**config.mk**
```make
export PLATFORM = asap7
export DESIGN_NAME = uart_rx_fifo
export DESIGN_NICKNAME = d
export VERILOG_FILES = /design/src/rtl/uart_rx_fifo.sv
export SDC_FILE = /design/constraint.sdc
export NUM_CORES = 1
export LEC_CHECK = 0
export BUFFER_PORTS_ARGS = -buffer_cell BUFx3_ASAP7_75t_R
export CAP_MARGIN = 0
export CORE_MARGIN = 2
export CORE_UTILIZATION = 47
export CORNER = TC
export CTS_CLUSTER_SIZE = 8
export DETAILED_ROUTE_END_ITERATION = 12
export GPL_ROUTABILITY_DRIVEN = 0
export PLACE_DENSITY = 0.68
export SETUP_SLACK_MARGIN = 5.0
export SYNTH_ARGS = -nofsm -noshare
export SYNTH_HDL_FRONTEND = slang
export SYNTH_SLANG_ARGS = --single-unit
export TNS_END_PERCENT = 100
```
**constraint.sdc**
```tcl
# times in ps, capacitances in fF
create_clock -name i_CLK -period 290 [get_ports i_CLK]
set_input_delay 29 -clock i_CLK [delete_from_list [all_inputs] [get_ports i_CLK]]
set_output_delay 29 -clock i_CLK [all_outputs]
set_load 5 [all_outputs]
```
**src/rtl/uart_rx_fifo.sv**
```systemverilog
// 8N1 UART receiver with mid-bit sampling and a first-word-fall-through receive FIFO.
// Framing errors and overruns are reported as registered single-cycle pulses.
module uart_rx_fifo #(
    parameter int unsigned CLKS_PER_BIT = 1250,
    parameter int unsigned FIFO_DEPTH   = 4
) (
    input  logic                          i_CLK,
    input  logic                          i_RST,
    input  logic                          i_UART_TXD,
    output logic [7:0]                    o_RX_DATA,
    output logic                          o_RX_VALID,
    input  logic                          i_RX_READY,
    output logic [$clog2(FIFO_DEPTH):0]   o_RX_LEVEL,
    output logic                          o_FRAME_ERR,
    output logic                          o_OVERRUN
);

    localparam int unsigned TW = $clog2(CLKS_PER_BIT);
    localparam int unsigned PW = $clog2(FIFO_DEPTH);
    localparam int unsigned LW = PW + 1;

    localparam logic [TW-1:0] HalfLast = TW'(CLKS_PER_BIT / 2 - 1);
    localparam logic [TW-1:0] FullLast = TW'(CLKS_PER_BIT - 1);
    localparam logic [LW-1:0] DepthLvl = LW'(FIFO_DEPTH);

    typedef enum logic [1:0] {StIdle, StStart, StData, StStop} state_e;

    state_e          state_q, state_d;
    logic            sync1_q, sync1_d;
    logic            rx_s_q, rx_s_d;
    logic [TW-1:0]   timer_q, timer_d;
    logic [2:0]      idx_q, idx_d;
    logic [7:0]      shift_q, shift_d;
    logic            frame_err_q, frame_err_d;
    logic            overrun_q, overrun_d;

    logic [7:0]      mem_q [FIFO_DEPTH];
    logic [7:0]      mem_d [FIFO_DEPTH];
    logic [PW-1:0]   wr_ptr_q, wr_ptr_d;
    logic [PW-1:0]   rd_ptr_q, rd_ptr_d;
    logic [LW-1:0]   count_q, count_d;

    logic            push;
    logic            pop;
    logic            full;
    logic            wr_en;

    // Receive FSM and bit timer
    always_comb begin
        sync1_d     = i_UART_TXD;
        rx_s_d      = sync1_q;
        state_d     = state_q;
        timer_d     = timer_q;
        idx_d       = idx_q;
        shift_d     = shift_q;
        push        = 1'b0;
        frame_err_d = 1'b0;
        unique case (state_q)
            StIdle: begin
                if (!rx_s_q) begin
                    state_d = StStart;
                    timer_d = '0;
                end
            end
            StStart: begin
                if (timer_q == HalfLast) begin
                    timer_d = '0;
                    if (!rx_s_q) begin
                        state_d = StData;
                        idx_d   = '0;
                    end else begin
                        state_d = StIdle;
                    end
                end else begin
                    timer_d = timer_q + TW'(1);
                end
            end
            StData: begin
                if (timer_q == FullLast) begin
                    timer_d         = '0;
                    shift_d[idx_q]  = rx_s_q;
                    if (idx_q == 3'd7) begin
                        state_d = StStop;
                    end else begin
                        idx_d = idx_q + 3'd1;
                    end
                end else begin
                    timer_d = timer_q + TW'(1);
                end
            end
            StStop: begin
                if (timer_q == FullLast) begin
                    timer_d = '0;
                    state_d = StIdle;
                    if (rx_s_q) begin
                        push = 1'b1;
                    end else begin
                        frame_err_d = 1'b1;
                    end
                end else begin
                    timer_d = timer_q + TW'(1);
                end
            end
            default: state_d = StIdle;
        endcase
    end

    // FIFO bookkeeping; a pop in the same cycle frees the slot a full-FIFO push needs
    always_comb begin
        pop       = (count_q != '0) && i_RX_READY;
        full      = (count_q == DepthLvl);
        wr_en     = push && (!full || pop);
        overrun_d = push && full && !pop;
        wr_ptr_d  = wr_en ? wr_ptr_q + PW'(1) : wr_ptr_q;
        rd_ptr_d  = pop ? rd_ptr_q + PW'(1) : rd_ptr_q;
        count_d   = count_q;
        if (wr_en && !pop) begin
            count_d = count_q + LW'(1);
        end else if (!wr_en && pop) begin
            count_d = count_q - LW'(1);
        end
        mem_d = mem_q;
        if (wr_en) begin
            mem_d[wr_ptr_q] = shift_q;
        end
    end

    always_ff @(posedge i_CLK or negedge i_RST) begin
        if (!i_RST) begin
            state_q     <= StIdle;
            sync1_q     <= 1'b1;
            rx_s_q      <= 1'b1;
            timer_q     <= '0;
            idx_q       <= '0;
            shift_q     <= '0;
            frame_err_q <= 1'b0;
            overrun_q   <= 1'b0;
            mem_q       <= '{default: '0};
            wr_ptr_q    <= '0;
            rd_ptr_q    <= '0;
            count_q     <= '0;
        end else begin
            state_q     <= state_d;
            sync1_q     <= sync1_d;
            rx_s_q      <= rx_s_d;
            timer_q     <= timer_d;
            idx_q       <= idx_d;
            shift_q     <= shift_d;
            frame_err_q <= frame_err_d;
            overrun_q   <= overrun_d;
            mem_q       <= mem_d;
            wr_ptr_q    <= wr_ptr_d;
            rd_ptr_q    <= rd_ptr_d;
            count_q     <= count_d;
        end
    end

    assign o_RX_DATA   = mem_q[rd_ptr_q];
    assign o_RX_VALID  = (count_q != '0);
    assign o_RX_LEVEL  = count_q;
    assign o_FRAME_ERR = frame_err_q;
    assign o_OVERRUN   = overrun_q;

endmodule
```
# After elaboration in Yosys (flattened, before gate mapping)
# Index checks and enable logic that the tools add are counted.
classes:
  bitwise: 2
  mul: 0
  shift: 0
  n_addsub: 6
  eq_ne: 14
  magnitude_cmp: 5
  muxes: 33
  div_mod_pow: 0
  n_reduce_logical: 20
ops:
  columns: ["cell", "count"]
  rows:
  - ["11-bit two-way mux", 3]
  - ["11-bit one-hot mux with 3 select lines", 1]
  - ["32-bit bitwise mux", 1]
  - ["8-bit two-way mux", 3]
  - ["3-bit two-way mux", 6]
  - ["8-bit binary-select mux with 2-bit select", 1]
  - ["8-bit demux with 2-bit select", 1]
  - ["2-bit != test (second input constant)", 7]
  - ["2-bit two-way mux", 6]
  - ["11-bit by 1-bit adder with 11-bit output (second input constant)", 1]
  - ["11-bit by 10-bit == test with 1-bit output (second input constant)", 1]
  - ["11-bit == test (second input constant)", 1]
  - ["5-bit AND reduction", 2]
  - ["8-bit bitwise mux", 1]
  - ["1-bit logical AND", 8]
  - ["2-bit one-hot mux with 4 select lines", 1]
  - ["1-bit two-way mux", 7]
  - ["3-bit by 1-bit adder with 3-bit output (second input constant)", 2]
  - ["3-bit == test (second input constant)", 2]
  - ["3-bit greater-or-equal comparator (second input constant)", 2]
  - ["2-bit NOT with 3-bit output", 2]
  - ["3-bit one-hot mux with 2 select lines", 1]
  - ["2-bit by 1-bit adder with 2-bit output (second input constant)", 2]
  - ["2-bit == test (second input constant)", 2]
  - ["other kinds (13)", 16]
word_totals:
  out_inout_bits: 14
  romBits: 0
  ff_bits: 67
  latch_bits: 0
  ram_bits: 0
  word_cells: 95
  n_memories: 0

# Longest topological paths before layout
# Gate-level depths: netlist of run 1.
depth:
  depth_word: 8
  mapped_depth: 7
  depth_no_buf: 5

# Least setup slack after synthesis of run 1
# OpenSTA, ideal clock, no wires.
synth_path:
  path_kind: "reg-to-reg"
  startpoint: "register timer_q[7]"
  endpoint: "register mem_q[16] in the netlist's numbering"
  stages_incl_launch_ff: 8
  required_ps: 265.8
  path_buffers: 2
  t_arrival_ps: 285.0
  setup_time_ps: 24.2
  period_less_slack_ps: 309.1
  setup_slack_ps: -19.1
  path_cell_list: "DFFASRHQNx1 -> OR2x2 -> OR5x1 -> BUFx6f -> OR5x1 -> BUFx6f -> AND2x4 -> AOI21x1"
synth_between:
  elab_chain_cells: 4
synth_lines:
  columns: ["item", "line_no", "rtl"]
  rows:
  - ["start, declared", "31", "logic [TW-1:0] timer_q, timer_d;"]
  - ["start signal, assigned", "146", "timer_q <= timer_d;"]
  - ["11-bit == test", "92", "if (timer_q == FullLast) begin"]
  - ["1-bit two-way mux", "92", null]
  - ["1-bit two-way mux", "58", "unique case (state_q)"]
  - ["1-bit logical AND", "112", "wr_en = push && (!full || pop);"]
  - ["end signal, assigned", "151", "mem_q <= mem_d;"]
  - ["end, declared", "37", "logic [7:0] mem_q [FIFO_DEPTH];"]
# No other way between the ends.
# A chain may end at the register's enable or synchronous reset.

# Final worst setup path of run 1
layout_path:
  startpoint: "register rd_ptr_q[0]"
  endpoint: "output port o_RX_DATA[5]"
layout_between:
  elab_chain_cells: 4
layout_lines:
  columns: ["item", "line_no", "rtl"]
  rows:
  - ["start, declared", "40", "logic [PW-1:0] rd_ptr_q, rd_ptr_d;"]
  - ["start signal, assigned", "153", "rd_ptr_q <= rd_ptr_d;"]
  - ["2-bit NOT with 3-bit output (not written as such)", "158", "assign o_RX_DATA = mem_q[rd_ptr_q];"]
  - ["8-bit binary-select mux with 2-bit select", "158", null]
  - ["8-bit two-way mux (not written as such) (2 in series)", "158", null]
  - ["end, declared", "10", "output logic [7:0] o_RX_DATA,"]
# No other way between the ends. The select of a mux whose other input is x is not followed.

==> run summary, run 1 <==
The run finished, with violations left. The checks that failed: negative setup slack. In this run the remaining antenna-violating nets after routing total 0. Register share of total power: 0.321.

The finished cells cover 69.79 um2. Data on the critical path arrives at its endpoint at 265 ps. The number of iterations in the first detailed-routing pass came out at 4.

Distinct cell type count of the synthesized netlist: 28. Of all nets on the critical path, the largest fanout is 17. Final hold violation count: 0. TritonCTS built the clock tree. The number of max-cap violations is 0. The fraction of post-synthesis cell area in the top cell type by area is 0.4468. The repair_antennas step left the layout with diodes totalling 0. The die is 15.00 um wide. The tools report the via count of the routed design as 3905. In this run, the number of DRC markers left after iteration 0 of detailed routing was 92.

The net switching component of the power is 266.5 uW. The CTS buffer count is 9. The largest net degree at the start of global routing was 35. Final critical delay including setup and external delays: 293.8 ps.

The power per cell area was 10310 nW/um2; the post-layout total power was 719.5 uW. For this run, the top clock speed supported by timing is 3403 MHz. The synthesized cell area is 56.85 um2, and the port buffer count is 17. The synthesized flop and latch total is 67. The number of global-route vias before repair is 3505. The type of the worst min-delay path is in2async. The sequential fraction of the synthesis area is 0.4468, and the area added between synthesis and finish is 22.78%. Number of vias per cell: 6.444. The tree is rooted in a BUFx4_ASAP7_75t_R. In this run the critical register-to-register path is launched from timer_q[10]. The setup skew after layout came out at 4.587 ps.

Setup repair after global routing could not meet its margin everywhere. The die covers 224.9 um2. The data required time at the worst endpoint is 261 ps, and the core box area is 117.8 um2. After synthesis, the mean cell area works out to 0.1443 um2.

STA classifies the critical path startpoint as a flip-flop. Synthesis produced a netlist whose cell count is 394. For the wire length of the first global-routing pass, the log shows 1695 um.

The final number of setup-violating endpoints is 8. In the routed design, unresolved DRC markers number 0. Summed over all layers, the global routing overflow is 0. The clock passes through at most 2 buffers. The starting density of the core is 0.4825.

The placed instances occupy a cell area of 65.16 um2. The number of cells on the worst reg-to-reg path is 6. The logs give 0 for the final count of pins violating max slew and 0.420 for the portion of total power attributed to combinational logic. The run gives 396 um as the routed length on M2. The worst slew margin relative to its limit was 0.6474.

The top-level port count came out at 18. At the later pin of the worst-skew pair, clock insertion delay measures 62 ps. Detailed routing placed a total of 584 um of wire on M3.

The final period utilization came out at 1.013. The clock network power share came out at 0.259. Wire length per cell: 1.785 um. The worst register-to-register path ends at shift_q[7].

The total internal power is 452.9 uW. The global-route usage over all layers was 0.05667; the setup slack of the most critical reg-to-reg path was 2 ps. The clock input transition at the sequential cells of the worst setup and hold paths came out at 21 ps. For the pin with the worst max-slew slack, the measured transition is 112.8 ps. For the setup slack after layout, the log shows -3.830 ps.

Die boundary height: 15.00 um. The kind of end point of the critical path is an output port. The switching share of power works out to 0.3705. The start-to-end type of the worst setup path was reg2out. The run gives 526 as the final layout net count. The fraction of final layout cells with drive strength greater than 1 works out to 0.3498.

In this run the static leakage power is 0.06492 uW. The peak supply drop was 0.005296 V. CTS saw 67 sinks. Leaving out fill and tap cells, the most frequent cells in the layout are 67 x DFFASRHQNx1_ASAP7_75t_R, 67 x TIEHIx1_ASAP7_75t_R, 56 x BUFx3_ASAP7_75t_R. Ranked by total cell area, the synthesized netlist is headed by DFFASRHQNx1_ASAP7_75t_R 45%, AOI21x1_ASAP7_75t_R 6.4%, AND2x4_ASAP7_75t_R 5.9%, NAND2x1_ASAP7_75t_R 4.5%, AO21x1_ASAP7_75t_R 3.8%. The count of warnings emitted by yosys was 1; the number of core rows was 40.

The top layer used by detailed routing is M5. After legalization and detailed placement, the total HPWL measured 752.2 um. The largest total area in the synthesized netlist belongs to DFFASRHQNx1_ASAP7_75t_R. The total length of routed M4 wires came out at 82 um.

The depth of the CTS H-tree was 3; the routed wire length was 1082 um.
-- power by group through the flow --
stage	logic [uW]	registers [uW]	clock network, uW
after global placement	271	236	0
after global routing	315	232	198
final	302	231	186
after floorplan	209	231	0
after CTS	278	231	189
after detailed placement	273	237	0
-- layer usage --
| metal | global-route usage | vias up |
|---|---|---|
| M1 | - | 1509 |
| M2 | 0.1226 | 2187 |
| M3 | 0.1215 | 186 |
| M4 | 0.01593 | 23 |
| M5 | 0.01398 | 0 |
| M6 | 0 | 0 |
| M7 | 0 | - |
-- how the worst max path moves through the flow --
stage | startpoint | endpoint | slack [ps] | cells past startpoint
detailed placement | timer_q[7] | shift_q[4] | -11 | 6
CTS | rd_ptr_q[0] | o_RX_DATA[4] | -2 | 5
floorplan | timer_q[7] | mem_q[16] | -10 | 7
global placement | timer_q[10] | shift_q[4] | -8 | 6
global route | rd_ptr_q[0] | o_RX_DATA[0] | -14 | 5
finish | rd_ptr_q[0] | o_RX_DATA[5] | -4 | 5
-- cell type report --
class | instances | area, um2
clock inverter | 1 | 0.07290
multi-input combinational | 256 | 27.89
fill | 625 | 48.01
inverter | 42 | 1.852
clock buffer | 14 | 1.545
tap | 80 | 2.333
timing repair buffer | 79 | 7.771
tie | 67 | 2.931
sequential | 67 | 25.40
-- registers in the layout, summed over array words and instances (netlist names) --
name / count
mem_q: 32
timer_q: 11
shift_q: 8
idx_q: 3
o_RX_LEVEL: 3
rd_ptr_q: 2
state_q: 2
wr_ptr_q: 2
o_FRAME_ERR: 1
o_OVERRUN: 1
rx_s_d: 1
rx_s_q: 1
-- cells in the mapped netlist --
master,instances
OR3x1_ASAP7_75t_R,14
INVx1_ASAP7_75t_R,41
INVx2_ASAP7_75t_R,1
XNOR2x2_ASAP7_75t_R,8
XOR2x2_ASAP7_75t_R,2
AND3x1_ASAP7_75t_R,14
OR4x1_ASAP7_75t_R,5
BUFx6f_ASAP7_75t_R,4
DFFASRHQNx1_ASAP7_75t_R,67
NAND2x1_ASAP7_75t_R,29
NAND3x1_ASAP7_75t_R,2
AND5x1_ASAP7_75t_R,8
OAI21x1_ASAP7_75t_R,7
AND2x2_ASAP7_75t_R,18
TIEHIx1_ASAP7_75t_R,1
AND2x4_ASAP7_75t_R,23
OA31x2_ASAP7_75t_R,1
AND4x1_ASAP7_75t_R,7
AO211x2_ASAP7_75t_R,2
OA211x2_ASAP7_75t_R,10
OR2x2_ASAP7_75t_R,6
OA21x2_ASAP7_75t_R,12
AOI21x1_ASAP7_75t_R,31
OR4x2_ASAP7_75t_R,1
BUFx2_ASAP7_75t_R,26
NOR2x1_ASAP7_75t_R,22
AO21x1_ASAP7_75t_R,25
OR5x1_ASAP7_75t_R,7
-- cells by family after synthesis --
logic type / count (synthesis) / share of synthesized area
buf+inv: 72 / 0.07617
xor+xnor: 10 / 0.02821
other cells: 1 / 0.0007694
flops: 67 / 0.4468
compound gates: 88 / 0.1706
simple gates: 156 / 0.2775
-- worst max-delay path, cell delays in order (launching register included) --
cell                     delay (ps)
DFFASRHQNx1_ASAP7_75t_R          65
BUFx3_ASAP7_75t_R                29
BUFx6f_ASAP7_75t_R               27
OA211x2_ASAP7_75t_R              34
AO21x1_ASAP7_75t_R               23
BUFx3_ASAP7_75t_R                23
-- timing repair --
action,CTS,global route
hold buffers,7,0
gates cloned,1,4
pin swaps,1,8
endpoints found under the setup margin,55,47
setup buffers,2,12
hold endpoints to repair,35,0
resized for setup,5,8
-- metrics by stage --
step	cells	setup WS [ps]	TNS (ps)	hold WS [ps]	utilization
6_report	606	-3.830	-26.47	9.104	0.5925
5_1_grt	606	-13.60	-105.6	8.919	0.5925
4_1_cts	590	-2.065	-5.907	9.202	0.5772
3_5_place_dp	565	-11.19	-134.3	33.11	0.5531
3_3_place_gp	565	-8.020	-37.95	33.11	0.5531
2_1_floorplan	460	-10.31	-248.5	2.332	-
Note: power is estimated with default switching activity, not from simulation.
==> run 2, diff against run 1 <==
--- a/config.mk
+++ b/config.mk
@@ -13,7 +13,7 @@
 export CTS_CLUSTER_SIZE = 8
 export DETAILED_ROUTE_END_ITERATION = 12
 export GPL_ROUTABILITY_DRIVEN = 0
-export PLACE_DENSITY = 0.68
+export PLACE_DENSITY = 0.66
 export SETUP_SLACK_MARGIN = 5.0
 export SYNTH_ARGS = -nofsm -noshare
 export SYNTH_HDL_FRONTEND = slang
==> constraint.sdc (replaced) <==
# times in ps, capacitances in fF
create_clock -name i_CLK -period 370 [get_ports i_CLK]
set_input_delay 37 -clock i_CLK [delete_from_list [all_inputs] [get_ports i_CLK]]
set_output_delay 37 -clock i_CLK [all_outputs]
set_load 5 [all_outputs]
==> run 2 against run 1 <==
Net effect:
- the run now ends clean
- clock power decreased by 9.7%
- largest power group unchanged
- critical endpoint is now mem_q[8]
- clock skew decreased by 0.84 ps
- highest routed layer unchanged
- sequential share of layout area increased by 3.4 points
==> run summary, run 2 (synthesized netlist as in run 1, its figures left out) <==
The flow ran to the end, and the final reports show no timing, DRC or antenna violations. Number of stages on the worst setup path: 5. From bottom edge to top edge, the die measures 15.00 um. In the layout the commonest cells are 67 x DFFASRHQNx1_ASAP7_75t_R, 67 x TIEHIx1_ASAP7_75t_R, 40 x INVx1_ASAP7_75t_R. Number of diodes added for antenna fixing: 0. The global-route usage over all layers is 0.05546. The starting density of the core was 0.4825; the data required time at the worst endpoint was 413 ps.

The portion of total power attributed to combinational logic is 0.360, and the area of combinational cells with multiple inputs is 27.08 um2. The number of max-cap violations came out at 0. The register with the most flip-flops in the layout has 32 of them. HPWL reported at the end of detailed placement: 738.8 um. STA classifies the critical path startpoint as a flip-flop.

Setup repair after global routing left no endpoint under its margin. More flip-flops sit in one register than any other, and that register is mem_q. The via count of the routed design came out at 3586. At the pin with the least slew margin, the transition time is 172.9 ps.

From synthesis to final layout, the design area changed by 12.34%. The routed design could run at a clock period as short as 340.0 ps. The switching share of power is 0.3701. The fraction of final layout cells with drive strength greater than 1 came out at 0.2706. Number of core rows: 40. TritonCTS built the clock tree. The floorplan step defined a die boundary enclosing 224.9 um2.

The critical path in this run is classified as reg2reg. The critical path goes through INVx1 > OR4x1 > OR5x1 > AND2x4 > AOI21x1. The peak supply drop is 0.004288 V. The min-delay analysis places its worst path in the category in2async. Setup violations remaining at the end of the flow were counted as 0. The routed wire length was 997 um; the wire length per cell was 1.803 um. The largest fanout on the critical path was 13; the setup skew after layout was 3.748 ps. Dividing the detail-routed via count by the number of cells gives 6.485. The setup TNS came out at 0 ps.

The number of filler cells placed in the layout was 657. The clock input transition at the sequential cells of the worst setup and hold paths came out at 22 ps. After floorplanning, the core was sized to cover 117.8 um2. The tools report the number of sinks handled by clock tree synthesis as 67. The run gives 0 as the final count of pins violating max slew.

The number of buffer and inverter stages on the critical path was 1. The number of DRC markers in iteration 0 was 57. The clock network power share was 0.303; the combined flip-flop and latch cell area was 25.40 um2. The longest individual stage delay on the worst path came out at 98 ps. The count of buffers added on input and output ports is 17.

The final layout net count is 472, and the worst endpoint data arrival time is 383 ps. The logs give 0 for the final hold violation count and 63 ps for the source-to-sink clock delay at the later pin of the worst-skew pair. The worst slew margin relative to its limit was 0.4596; the register share of total power was 0.337. STA classifies the critical path endpoint as a flip-flop. The clock passes through at most 2 buffers. Dividing total power by cell area gives a power density of 8680 nW/um2. For the DRC violations left, the log shows 0. The die is 15.00 um wide. The run gives 349.1 uW as the total internal power. The cell with the biggest individual delay on the critical path was OR5x1_ASAP7_75t_R.

The number of nets still failing antenna checks after routing was 0; the top-level port count was 18. The first global-routing pass estimated 1666 um of wire. In this run the static leakage power is 0.05262 uW. Summing internal, switching and leakage power gives 554.3 uW.

Summed over all layers, the global routing overflow is 0. The H-tree generated during clock tree synthesis spans 3 levels. In the final layout, the registers with the most flip-flops are mem_q: 32 flops, timer_q: 11 flops, shift_q: 8 flops.

The number of iterations in the first detailed-routing pass was 4. In this design, the largest share of critical-path delay is due to simple AND/OR/NAND/NOR gates. The tools report the largest net degree at the start of global routing as 52. The run gives 2941 MHz as the maximum clock frequency.

Counting the buffers created by CTS gives 9. The worst register-to-register path has a depth of 5. The tree is rooted in a BUFx4_ASAP7_75t_R. For the number of global-route vias before repair, the log shows 3488.

The tools report the net switching component of the power as 205.2 uW. Final period utilization: 0.9190.
## run 2: power by group through the flow
stage / sequential (uW) / clock, uW / combinational [uW]
after floorplan: 181 / 0 / 164
after global placement: 191 / 0 / 200
after detailed placement: 191 / 0 / 202
after CTS: 186 / 171 / 202
after global routing: 187 / 178 / 210
final: 187 / 168 / 200
## run 2: final timing paths
path / end / slack [ps] / start
max: mem_q[8] / 30 / timer_q[8]
max in group asynchronous: idx_q[2] / 269 / i_RST
min: rd_ptr_q[1] / 5 / i_RST
min in group i_CLK: rx_s_d / 6 / i_UART_TXD
min reg2reg: rx_s_q / 46 / rx_s_d
max reg2reg: mem_q[8] / 30 / timer_q[8]
## run 2: area by class of cell
| class | count | share of cell area |
|---|---|---|
| Multi-Input combinational cell | 254 | 0.4240 |
| Tie cell | 67 | 0.04589 |
| Clock inverter | 2 | 0.002511 |
| Sequential cell | 67 | 0.3977 |
| Clock buffer | 14 | 0.02785 |
| Tap cell | 80 | 0.03653 |
| Inverter | 42 | 0.02922 |
| Timing Repair Buffer | 27 | 0.03630 |
## run 2: worst register-to-register path, stage delays in order (launching register included)
cell	delay (ps)
DFFASRHQNx1_ASAP7_75t_R	72
INVx1_ASAP7_75t_R	20
OR4x1_ASAP7_75t_R	73
OR5x1_ASAP7_75t_R	101
AND2x4_ASAP7_75t_R	43
AOI21x1_ASAP7_75t_R	12
## run 2: what timing repair did
| action | 4_1_cts | 5_1_grt |
|---|---|---|
| hold buffers | 3 | 0 |
| endpoints found under the setup margin | 0 | 5 |
| gates resized for setup | 0 | 1 |
| endpoints found under the hold margin | 14 | 0 |
| setup buffers | 0 | 0 |
## run 2: layer usage
metal / up-vias / wire, um / global-route usage / share of wire
M6: 0 / 0 / 0 / 0
M5: 0 / 12 / 0.01257 / 0.012
M7: - / 0 / 0 / 0
M1: 1395 / - / - / -
M3: 136 / 519 / 0.1183 / 0.52
M4: 21 / 61 / 0.01662 / 0.061
M2: 2034 / 403 / 0.1207 / 0.40
## run 2: per-stage QoR
stage	util	area, um2	cells	setup slack [ps]	hold slack (ps)
5_1_grt	0.5421	63.86	553	22.10	0.4147
4_1_cts	0.5420	63.85	553	15.91	3.936
6_report	0.5421	63.86	553	29.99	4.758
3_5_place_dp	0.5236	61.69	534	32.64	41.15
3_3_place_gp	0.5236	61.69	534	34.51	41.18
2_1_floorplan	-	59.73	460	60.85	10.33
==> run 3, diff against run 2 <==
--- a/config.mk
+++ b/config.mk
@@ -14,6 +14,7 @@
 export DETAILED_ROUTE_END_ITERATION = 12
 export GPL_ROUTABILITY_DRIVEN = 0
 export PLACE_DENSITY = 0.66
+export REMOVE_ABC_BUFFERS = 1
 export SETUP_SLACK_MARGIN = 5.0
 export SYNTH_ARGS = -nofsm -noshare
 export SYNTH_HDL_FRONTEND = slang
==> run 3 against run 2 <==
Net effect:
- combinational power is essentially flat
- sequential share of layout area grew 0.091 points
- global-route usage shrank 0.051 points
- register-to-register slack gained 6 ps
- critical endpoint is now mem_q[10]
- via count grew 0.81%
- largest cell class unchanged
- final cell count is the same
- highest routed layer unchanged
- clock power shrank 7%
- count of clock-buffer cells in the layout shrank 1
- critical path type unchanged
- non-clock buffer count is the same
==> run summary, run 3 (synthesized netlist as in run 1, its figures left out) <==
TritonCTS built the clock tree. The worst setup path is captured at a flip-flop. The run gives 61.69 um2 as the instance area after placement.

The worst-case IR drop observed on VDD is 0.004338 V. For the number of global-route vias before repair, the log shows 3467. Pin placement for this block handled 18 I/O pins. In this run the remaining antenna-violating nets after routing total 0. In this run the worst path has a maximum fanout of 13.

The area added between synthesis and finish was 12.08%. The starting density of the core was 0.4825. The category of the worst setup path launch point was a flip-flop. The number of diodes added for antenna fixing is 0. The horizontal die dimension is 15.00 um. The number of core rows is 40. Traced cell by cell, the critical path runs through INVx1 > OR4x1 > OR5x1 > AND2x4 > AOI21x1. The run gives 1660 um as the wire length of the first global-routing pass. The worst setup path is of the reg2reg kind. The logs give 36.97 ps for the worst slack at placement and 3 for the number of iterations in the first detailed-routing pass. The run finished with clean final reports. In this run the number of H-tree levels came out at 3.

The port buffer count is 17, and the final layout net count is 472. The power per cell area was 8518 nW/um2; the CTS buffer count was 9. The tools report the final count of pins violating max slew as 0.

The global-route usage over all layers is 0.05496, and the data required time at the worst endpoint is 414 ps. The fraction of final layout cells with drive strength greater than 1 came out at 0.2706. The largest registers in the layout are mem_q: 32 flops, timer_q: 11 flops, shift_q: 8 flops.

Once layout is complete, the cells apart from fillers number 553. Clock tree synthesis found a total of 67 sinks. The worst slew margin relative to its limit came out at 0.4413.

Overflow left after global routing: 0. Setup repair after global routing left no endpoint under its margin. The number of DRC markers in iteration 0 came out at 79. For this run, the slowest stage of the critical path takes 94 ps.

With fillers left out, the area of the finished cells amounts to 63.71 um2. The final hold violation count was 0; the DRC violations left was 0. The final period utilization was 0.9028. Data arrives at the worst endpoint at 378 ps. The slowest stage of the critical path belongs to the cell OR5x1_ASAP7_75t_R.

The top cell types in the final layout, fill and taps aside, are 67 x DFFASRHQNx1_ASAP7_75t_R, 67 x TIEHIx1_ASAP7_75t_R, 40 x INVx1_ASAP7_75t_R. The clock period could shrink to 334.1 ps. The number of placed instances, taps included was 534. After routing, the total negative slack on setup checks comes to 0 ps.

The design draws 542.7 uW. The wire length per cell came out at 1.783 um. The register with the most flip-flops in the layout has 32 of them.

For the number of buffers between clock root and the deepest sink, the log shows 2. After detailed routing, the total wire length is 986 um. For this run, the top clock speed supported by timing is 2994 MHz. For the pin with the worst max-slew slack, the measured transition is 178.8 ps. The clock input transition at the sequential cells of the worst setup and hold paths was 22 ps; the HPWL reported at the end of detailed placement was 723.9 um.

After filler insertion, the fill cell instance count of the layout stands at 645. From bottom edge to top edge, the die measures 15.00 um. Entering global routing, the biggest net connects 51 pins. The die covers 224.9 um2. Register with the most flip-flops: mem_q. The leakage power total was 0.05236 uW; the final number of setup-violating endpoints was 0.

CTS placed an instance of BUFx4_ASAP7_75t_R at the clock tree root. The logs give 35.95 ps for the setup slack after layout and 0 for the number of max-cap violations. Setup skew after layout: 4.044 ps. After detailed routing, the number of vias per cell comes to 6.537.

At the later pin of the worst-skew pair, clock insertion delay measures 63 ps. After floorplanning, the core was sized to cover 117.8 um2. The worst hold path belongs to the class in2async. Across all layers, the routed design uses 3615 vias.
[run 3: stage by stage]
step                utilization  hold slack (ps)
floorplan                     -            10.33
global placement         0.5236            41.08
detailed placement       0.5236            41.15
CTS                      0.5407            3.710
global route             0.5408           0.7994
finish                   0.5408            1.903
[run 3: area by class of cell]
class	instances	area, um2	area share
Clock buffer	13	1.575	0.02471
Tap cell	80	2.333	0.03661
Timing Repair Buffer	27	2.318	0.03638
Sequential cell	67	25.40	0.3986
Inverter	42	1.866	0.02929
Clock inverter	3	0.2187	0.003432
Multi-Input combinational cell	254	27.08	0.4249
Tie cell	67	2.931	0.04600
[run 3: worst paths after layout]
kind                            startpoint         end  slack [ps]  cells past startpoint
worst max-delay path            timer_q[8]   mem_q[10]          36                      5
worst min-delay path                 i_RST  timer_q[5]           2                      2
worst max register to register  timer_q[8]   mem_q[10]          36                      5
worst min register to register      rx_s_d      rx_s_q          47                      1
max in group asynchronous            i_RST  shift_q[5]         242                      3
min in group i_CLK              i_UART_TXD      rx_s_d           6                      3
[run 3: what timing repair did]
action	4_1_cts	5_1_grt
hold buffers	3	0
setup buffers	0	0
setup endpoints to repair	0	2
gates resized for setup	0	1
hold endpoints to repair	18	0
[run 3: routing by layer]
metal / wire (um) / track usage / up-vias
M1: - / - / 1395
M2: 383 / 0.1207 / 2064
M3: 526 / 0.1154 / 132
M4: 60 / 0.01714 / 24
M5: 15 / 0.01310 / 0
M6: 0 / 0 / 0
M7: 0 / 0 / -
[run 3: where the power goes]
group	leakage (uW)	switching [uW]	internal, uW	total, uW
clock	0.00223	76.4	80.9	157
combinational	0.0383	111	88.2	199
sequential	0.0118	16.7	170	186
[run 3: worst max-delay path, delay by kind of cell (launching register included)]
kind | cells | cell delay [ps]
flops | 1 | 73
buf+inv | 1 | 20
compound gates | 1 | 12
simple gates | 3 | 205
